<file path="config.mk">
export PLATFORM = ihp-sg13g2
export DESIGN_NAME = dp_ctrl_seq
export DESIGN_NICKNAME = d
export VERILOG_FILES = /design/src/rtl/dp_ctrl_pkg.sv /design/src/rtl/dp_ctrl_decode.sv /design/src/rtl/dp_ctrl_seq.sv
export SDC_FILE = /design/constraint.sdc
export NUM_CORES = 1
export LEC_CHECK = 0
export ABC_AREA = 0
export ABC_CLOCK_PERIOD_IN_PS = 1200
export CAP_MARGIN = 10
export CORE_MARGIN = 24
export CORE_UTILIZATION = 55
export CTS_BUF_LIST = sg13g2_buf_4 sg13g2_buf_8
export DETAILED_ROUTE_END_ITERATION = 10
export DONT_BUFFER_PORTS = 1
export GPL_TIMING_DRIVEN = 1
export PLACE_DENSITY = 0.73
export SYNTH_ARGS = -nofsm -noshare
export SYNTH_HDL_FRONTEND = slang
export SYNTH_SLANG_ARGS = --single-unit
</file>
<file path="constraint.sdc">
create_clock -name clk -period 1.2 [get_ports clk]
set_clock_uncertainty 0.15 [all_clocks]
set_input_delay 0.06 -clock clk [delete_from_list [all_inputs] [get_ports clk]]
set_output_delay 0.06 -clock clk [all_outputs]
set_load 0.02 [all_outputs]
</file>
<file path="src/rtl/dp_ctrl_pkg.sv">
// Shared types for the datapath control sequencer: opcodes, ALU function
// selects, FSM states and instruction field positions.
package dp_ctrl_pkg;

  typedef enum logic [4:0] {
    OP_NOP  = 5'd0,
    OP_ADD  = 5'd1,
    OP_SUB  = 5'd2,
    OP_AND  = 5'd3,
    OP_ORR  = 5'd4,
    OP_EOR  = 5'd5,
    OP_ADDI = 5'd6,
    OP_SUBI = 5'd7,
    OP_LSLI = 5'd8,
    OP_LSRI = 5'd9,
    OP_MOVI = 5'd10,
    OP_ADDS = 5'd11,
    OP_SUBS = 5'd12
  } opcode_e;

  // fs[4:2] picks the ALU operation, fs[1] inverts A, fs[0] inverts B.
  localparam logic [4:0] FS_AND = 5'b00000;
  localparam logic [4:0] FS_OR  = 5'b00100;
  localparam logic [4:0] FS_ADD = 5'b01000;
  localparam logic [4:0] FS_SUB = 5'b01001;
  localparam logic [4:0] FS_XOR = 5'b01100;
  localparam logic [4:0] FS_LSL = 5'b10000;
  localparam logic [4:0] FS_LSR = 5'b10100;

  typedef enum logic [1:0] {
    ST_IDLE  = 2'd0,
    ST_DRIVE = 2'd1,
    ST_WRITE = 2'd2
  } state_e;

  localparam int OPC_LSB = 27;
  localparam int RD_LSB  = 22;
  localparam int RA_LSB  = 17;
  localparam int RB_LSB  = 12;
  localparam int IMM_LSB = 0;
  localparam int REG_W   = 5;
  localparam int IMM_W   = 12;

  localparam logic [4:0] ZERO_REG = 5'd31;

  typedef struct packed {
    logic [4:0] fs;
    logic       s;
    logic       c0;
    logic       force_a31;
    logic       set_flags;
    logic       legal;
  } dec_t;

endpackage

</file>
<file path="src/rtl/dp_ctrl_decode.sv">
// Combinational opcode decoder. ADDS/SUBS are only legal when the
// DP_CTRL_SEQ_FLAGS_EN macro is defined; otherwise they decode as illegal.
import dp_ctrl_pkg::*;

module dp_ctrl_decode (
  input  opcode_e opcode_i,
  output dec_t    dec_o
);

  always_comb begin
    dec_o = '{fs: FS_ADD, s: 1'b0, c0: 1'b0, force_a31: 1'b0,
              set_flags: 1'b0, legal: 1'b1};
    case (opcode_i)
      OP_NOP:  ;
      OP_ADD:  dec_o.fs = FS_ADD;
      OP_SUB:  begin dec_o.fs = FS_SUB; dec_o.c0 = 1'b1; end
      OP_AND:  dec_o.fs = FS_AND;
      OP_ORR:  dec_o.fs = FS_OR;
      OP_EOR:  dec_o.fs = FS_XOR;
      OP_ADDI: begin dec_o.fs = FS_ADD; dec_o.s = 1'b1; end
      OP_SUBI: begin dec_o.fs = FS_SUB; dec_o.s = 1'b1; dec_o.c0 = 1'b1; end
      OP_LSLI: begin dec_o.fs = FS_LSL; dec_o.s = 1'b1; end
      OP_LSRI: begin dec_o.fs = FS_LSR; dec_o.s = 1'b1; end
      // MOVI adds the immediate to the zero register.
      OP_MOVI: begin dec_o.fs = FS_ADD; dec_o.s = 1'b1; dec_o.force_a31 = 1'b1; end
`ifdef DP_CTRL_SEQ_FLAGS_EN
      OP_ADDS: begin dec_o.fs = FS_ADD; dec_o.set_flags = 1'b1; end
      OP_SUBS: begin dec_o.fs = FS_SUB; dec_o.c0 = 1'b1; dec_o.set_flags = 1'b1; end
`endif
      default: dec_o.legal = 1'b0;
    endcase
  end

endmodule

</file>
<file path="src/rtl/dp_ctrl_seq.sv">
// Three-state instruction sequencer driving datapath control lines.
// Optional flag latching for ADDS/SUBS is enabled by DP_CTRL_SEQ_FLAGS_EN.
import dp_ctrl_pkg::*;

module dp_ctrl_seq (
  input  logic        clk,
  input  logic        rst,
  input  logic        instr_valid,
  output logic        instr_ready,
  input  logic [31:0] instr,
  input  logic [3:0]  status,
  output logic [4:0]  fs,
  output logic [4:0]  addrR,
  output logic [4:0]  addrA,
  output logic [4:0]  addrB,
  output logic [63:0] k,
  output logic        s,
  output logic        sd,
  output logic        sb,
  output logic        c0,
  output logic        w,
  output logic        busy,
  output logic        illegal,
  output logic [3:0]  flags
);

  // Handshake: an instruction transfers on a rising edge where instr_valid
  // and instr_ready are both high; instr_ready is high only in IDLE.

  state_e      state_q, state_d;
  logic [31:0] instr_q;
  logic        illegal_q;
  dec_t        dec;
  opcode_e     opc;
  logic [4:0]  rd, ra, rb;
  logic [11:0] imm;
  logic        do_write;

  assign opc = opcode_e'(instr_q[OPC_LSB +: REG_W]);
  assign rd  = instr_q[RD_LSB +: REG_W];
  assign ra  = instr_q[RA_LSB +: REG_W];
  assign rb  = instr_q[RB_LSB +: REG_W];
  assign imm = instr_q[IMM_LSB +: IMM_W];

  dp_ctrl_decode u_decode (
    .opcode_i (opc),
    .dec_o    (dec)
  );

  assign do_write = dec.legal && (opc != OP_NOP) && (rd != ZERO_REG);

  always_comb begin
    state_d     = state_q;
    instr_ready = 1'b0;
    w           = 1'b0;
    fs          = FS_ADD;
    s           = 1'b0;
    c0          = 1'b0;
    addrR       = '0;
    addrA       = '0;
    addrB       = '0;
    k           = '0;
    case (state_q)
      ST_IDLE: begin
        instr_ready = 1'b1;
        if (instr_valid) state_d = ST_DRIVE;
      end
      ST_DRIVE: state_d = do_write ? ST_WRITE : ST_IDLE;
      ST_WRITE: begin
        w       = 1'b1;
        state_d = ST_IDLE;
      end
      default: state_d = ST_IDLE;
    endcase
    // DRIVE and WRITE present identical controls so nothing moves under w.
    if (state_q != ST_IDLE) begin
      fs    = dec.fs;
      s     = dec.s;
      c0    = dec.c0;
      addrR = rd;
      addrA = dec.force_a31 ? ZERO_REG : ra;
      addrB = rb;
      k     = 64'(imm);
    end
  end

  always_ff @(posedge clk) begin
    if (rst) begin
      state_q   <= ST_IDLE;
      instr_q   <= '0;
      illegal_q <= 1'b0;
    end else begin
      state_q <= state_d;
      if (state_q == ST_IDLE && instr_valid) instr_q <= instr;
      if (state_q == ST_DRIVE && !dec.legal) illegal_q <= 1'b1;
    end
  end

`ifdef DP_CTRL_SEQ_FLAGS_EN
  logic [3:0] flags_q;

  always_ff @(posedge clk) begin
    if (rst) begin
      flags_q <= '0;
    end else if (state_q == ST_WRITE && dec.set_flags) begin
      flags_q <= status;
    end
  end

  assign flags = flags_q;
`else
  logic unused_status;

  assign unused_status = ^status;
  assign flags         = '0;
`endif

  assign busy    = (state_q != ST_IDLE);
  assign illegal = illegal_q;
  assign sd      = 1'b1;
  assign sb      = 1'b0;

endmodule

</file>
==> out/qor.csv, run 1 <==
metric,value,unit
vias_per_instance,5.03,
critPathCaptureType,output port,
worstHoldPathType,input port to register,
finalCriticalPeriod,1.18,ns
cts_made_buffers,9,
io_buffers,0,
multi_input_comb_area,1550,µm²
overall_die_area,17800,µm²
cts-root-to-sink-buffers,2,
startpoint_type,register,
routedWlPerCell,27.4,µm
dp_hpwl,7650,µm
ir_drop,4.06,mV
setup_viol_count_final,0,
antenna_violations_before_repair,0,
yosys_register_bits,35,
clkTransAtPathRegs,0.04,ns
area_growth_syn_to_layout,34.7,%
timing.max_slew.rel_slack,74.6,%
synth-seq-area-share,42.9,%
htree_levels,3,
antenna_left,0,
postRouteWirelength,10800,µm
max_fanout_violation_count,1,
final_critical_path_setup_slack,0.0243,ns
cts_num_sinks,35,
final_core_utilization,79.8,%
worst_skew_pair.late_latency,0.22,ns
root_buffer,buf_4,
initial_core_util,59.2,%
worstMarginPinSlew,0.638,ns
hold_violations,32,
worst-endpoint-arrival,0.97,ns
max_clock_freq,0.851,GHz
horiz_die_dim,133,µm
post_synth_instance_area,4000,µm²
routability_congestion_estimate,0.546,
yosys-top-cells-area,"dfrbpq_1, buf_1, a21oi_1",
powerDensity,506,nW/µm²
detailedRoute.firstIterationViolations,84,
placementRows,21,
cellLeakagePower,0.129,µW
chipHeight,133,µm
via_count,1975,
seq_area,1720,µm²
tritoncts,built,
worstSetupPathType,register to output port,
grt_setup_unrepaired,true,
synthDominantAreaCellType,dfrbpq_1,
grt_usage,7.33,%
syn_avg_cell_area,13.9,µm²
postSynthCellCount,288,
finish.net_count,429,
cap_viol_max_count,0,
number_of_global_route_vias_before_repair,1872,
failed_checks,"hold timing, fanout limit",
synth_top_cell_area_share,42.9,%
post_route_cells_drive_above_1_share,18.8,%
tap_cells,0,
synth.yosys.warnings,1,
slew_viol_final,0,
pin_count_of_the_biggest_net_entering_global_routing,35,
yosys.cell_types.count,29,
num-fill-cells,267,
grt_pass1_wl,13800,µm
outcome,"finished, violations left",
grt_remaining_overflow,0,
timing.hold.ws,-0.200,ns
cp_max_fo,6,
io-pin-count,135,
drt_pre_antenna_iters,4,
antenna-diode-count,0,
pre_cts_slack,0.0470,ns
cp_data_required_time,0.99,ns
finalCritPeriodShare,98.0,%
core-area,6740,µm²
post-route-drc-count,0,
==> path summary, 6_finish.rpt <==
check	startpoint	depth (start not counted)	slack (ns)	to
setup / recovery	state_q[0]	4	0.02	k[9]
hold / removal	instr_valid	2	-0.20	instr_q[6]
setup reg to reg	state_q[1]	6	0.07	instr_q[16]
hold reg to reg	instr_q[11]	2	0.16	instr_q[11]
==> flip-flops by register name, indices dropped and copies added, names as in the netlist <==
register  count
instr_q      32
state_q       2
illegal       1
==> per-stage QoR <==
step           std cells  power [µW]  cell area, µm²  setup TNS (ns)
6_report             393        2720            5380               0
5_1_grt              393        2840            5380          -0.787
4_1_cts              352        2590            4570               0
3_5_place_dp         333        2010            4260               0
3_3_place_gp         333        2000            4260               0
2_1_floorplan        380        2020            4660               0
==> critical path: stages, from the launching register on <==
cell      delay (ns)
dfrbpq_1        0.19
or2_2           0.12
buf_2           0.13
buf_1           0.13
and2_2          0.16
==> area by class of cell <==
type,instances,area share (%)
tie cells,94,12.7
clock inverters,5,0.506
multi-input cells,157,28.7
repair buffers,83,22.5
inverters,10,1.15
clock buffers,9,2.43
flip-flops and latches,35,32.0
==> cell families after synthesis <==
kind of cell    share of synthesized area [%]
simple gates                             18.7
xor+xnor                                0.363
flops                                    42.9
compound gates                           17.3
buf+inv                                  20.3
other cells                             0.363
==> routing by layer <==
metal	track usage [%]	wire [µm]	vias up	part of all wire [%]
Metal3	10.9	4400	38	41
Metal1	-	-	1046	-
Metal5	0	0	-	0
Metal4	0	268	0	2.5
Metal2	19.3	6090	891	57
==> cells in the final DEF (no fill, tap or decap), types with 2 or more instances in the layout <==
cell           count
a21oi_1           35
a21oi_2            6
and2_1            10
and2_2            14
and3_1             2
buf_1             15
buf_2             16
buf_4             13
buf_8             12
dfrbpq_1          32
dfrbpq_2           3
dlygate4sd3_1     35
inv_1             13
nand2b_1           2
nand3_1           33
nor2_1             3
nor2b_1            3
nor2b_2            3
nor4_2             2
o21ai_1           34
tiehi             36
tielo             58
==> report_power, final <==
group          switching (µW)  internal (µW)
registers                26.7           1660
clock network             277            287
logic                     276            198
total                     579           2140
==> cell usage after synthesis, drive strengths merged <==
master,n
tiehi,1
nand2b,2
inv,10
tielo,1
nor2,4
nand2,1
nand4,1
or4,1
or2,1
and3,2
and2,24
nor4,2
nor3,1
nand3,33
buf,84
a21oi,41
and4,1
a22oi,1
nand3b,1
nor2b,6
dfrbpq,35
xnor2,1
o21ai,34
==> timing repair <==
item | in CTS | in global routing
gates resized for setup | 27 | 33
setup buffers | 5 | 8
hold buffers | 2 | 34
cloned | 0 | 0
pin swaps | 2 | 16
setup endpoints to repair | 31 | 44
hold endpoints to repair | 35 | 33
No activity file was read; power rests on OpenSTA's default activity.
==> run 2: changes to the inputs <==
ABC_CLOCK_PERIOD_IN_PS = 950   (was 1200)
BUFFER_PORTS_ARGS = -buffer_cell sg13g2_buf_1   (was not set)
CORE_UTILIZATION = 43   (was 55)
DONT_BUFFER_PORTS = not set   (was 1)
PLACE_DENSITY = 0.79   (was 0.73)
clock period = 0.95 ns   (was 1.2 ns; I/O delays follow)
==> run 2 against run 1 <==
- the run ends with setup timing unresolved
- sequential cell count stayed put
- worst setup slack worse by 0.32 ns
- routed wire length is 22% higher
- die area is 17% higher
- total power is 39% higher
- highest routed layer is now Metal5
==> out/qor.csv, run 2 (same netlist as run 1, synthesis figures left out) <==
metric,value,unit
outcome,"finished, violations left",
failed_checks,setup timing,
min-delay-start,instr_valid,
path_cells,or2_2 > inv_4 > buf_4 > buf_8 > buf_8 > nand3_1 > a21oi_1,
setup_viol_count_final,70,
detailedRoute.firstIterationViolations,307,
multi_input_comb_area,1530,µm²
crit_slowest_cell,or2_2,
ir_drop,4.96,mV
htree_levels,3,
drt_pre_antenna_iters,4,
path_common_cell,buf_8,
postRouteWirelength,13200,µm
worstMarginPinSlew,0.179,ns
slew_viol_final,0,
crit_path_start,state_q[1],
most_common_cell_after_layout_fill_and_taps_aside,buf_1,
horiz_die_dim,144,µm
critPathCaptureType,register,
routability_congestion_estimate,0.556,
number_of_global_route_vias_before_repair,2486,
antenna_violations_before_repair,0,
io-pin-count,135,
placementRows,24,
largest_register,instr_q,
tritoncts,built,
max_clock_freq,0.806,GHz
cp_data_required_time,0.88,ns
finalCriticalPeriod,1.24,ns
pin_count_of_the_biggest_net_entering_global_routing,9,
io_buffers,71,
antenna_left,0,
cellLeakagePower,0.200,µW
cts-root-to-sink-buffers,2,
grt_remaining_overflow,0,
cp_max_fo,8,
cts_num_sinks,35,
grt_usage,7.60,%
top_library_cells_by_usage_in_the_layout_fill_and_taps_aside,"buf_1, tielo, buf_8, tiehi, a21oi_1",
worstSetupPathType,register to register,
clkTransAtPathRegs,0.04,ns
r2r_start,state_q[1],
setup_total_negative_slack,-14.00,ns
timing.max_slew.rel_slack,92.8,%
finish.net_count,525,
hold_violations,0,
grt_setup_unrepaired,true,
cts_made_buffers,9,
worstHoldPathType,input port to register,
root_buffer,buf_4,
crit_path_max_incr_delay,0.20,ns
overall_die_area,20800,µm²
finalCritPeriodShare,131,%
post-route-drc-count,0,
startpoint_type,register,
worst-endpoint-arrival,1.18,ns
dp_hpwl,8720,µm
area_growth_syn_to_layout,70.1,%
cap_viol_max_count,0,
num-fill-cells,323,
chipHeight,144,µm
seq_area,1720,µm²
tap_cells,0,
via_count,2587,
worst_skew_pair.late_latency,0.22,ns
pre_cts_slack,-0.116,ns
max_fanout_violation_count,0,
vias_per_instance,5.29,
core-area,8710,µm²
routedWlPerCell,26.9,µm
largest_reg_flops,32,
post_route_cells_drive_above_1_share,21.9,%
powerDensity,555,nW/µm²
grt_pass1_wl,17800,µm
antenna-diode-count,0,
final_critical_path_setup_slack,-0.291,ns
initial_core_util,45.9,%
## run 2: cell types whose count changed in the layout (fill, tap and decap cells not counted), moves of 2 or more
cell,change
buf_8,+35
buf_1,+58
buf_2,+2
buf_16,+5
buf_4,-2
and2_2,-9
and2_1,+9
dlygate4sd3_1,-2
## run 2: final cells by class
class                           instances  area share [%]
Clock buffer                            9            1.92
Clock inverter                          5           0.400
Inverter                               10           0.934
Multi-Input combinational cell        157            22.6
Sequential cell                        35            25.3
Tie cell                               94            10.0
Timing Repair Buffer                  179            38.9
## run 2: layer usage
metal | wire, µm | global-route usage (%) | up-vias | part of all wire, %
Metal5 | 8 | 0 | - | 0.061
Metal4 | 716 | 0 | 2 | 5.4
Metal3 | 5250 | 11.4 | 123 | 40
Metal2 | 7170 | 20.0 | 1217 | 55
Metal1 | - | - | 1245 | -
## run 2: per-stage QoR
step	cells	utilization, %	hold slack, ns	total power (µW)	area, µm²
6_report	489	78.0	0.0436	3770	6800
5_1_grt	489	78.0	0.0336	3920	6800
4_1_cts	480	73.0	0.0334	3610	6360
3_5_place_dp	424	57.9	0.0704	2680	5040
3_3_place_gp	424	57.9	0.0674	2670	5040
2_1_floorplan	380	-	0.00531	2560	4660
## run 2: timing repair
| item | in CTS | in global routing |
|---|---|---|
| pin swaps | 19 | 15 |
| resized for setup | 91 | 39 |
| hold endpoints to repair | 34 | 0 |
| setup buffers | 11 | 12 |
| gates cloned | 0 | 0 |
| hold buffers | 33 | 0 |
| endpoints found under the setup margin | 70 | 70 |
## run 2: where the power goes
| group | total [µW] | switching (µW) | internal, µW |
|---|---|---|---|
| combinational | 903 | 433 | 470 |
| sequential | 2130 | 38.8 | 2090 |
| clock | 739 | 376 | 363 |
## run 2: final timing paths
check / to / cells past startpoint / slack [ns]
worst max-delay path: instr_q[2] / 7 / -0.29
worst min-delay path: instr_q[15] / 4 / 0.04
worst max register to register: instr_q[2] / 7 / -0.29
worst min register to register: instr_q[12] / 2 / 0.16
## run 2: worst max-delay path: cells and delay by family, from the launching register on
kind                   cells  cell delay [ns]
AND/OR/NAND/NOR            2             0.30
flip-flops                 1             0.18
buffers and inverters      4             0.35
AO/OA/AOI/OAI              1             0.11
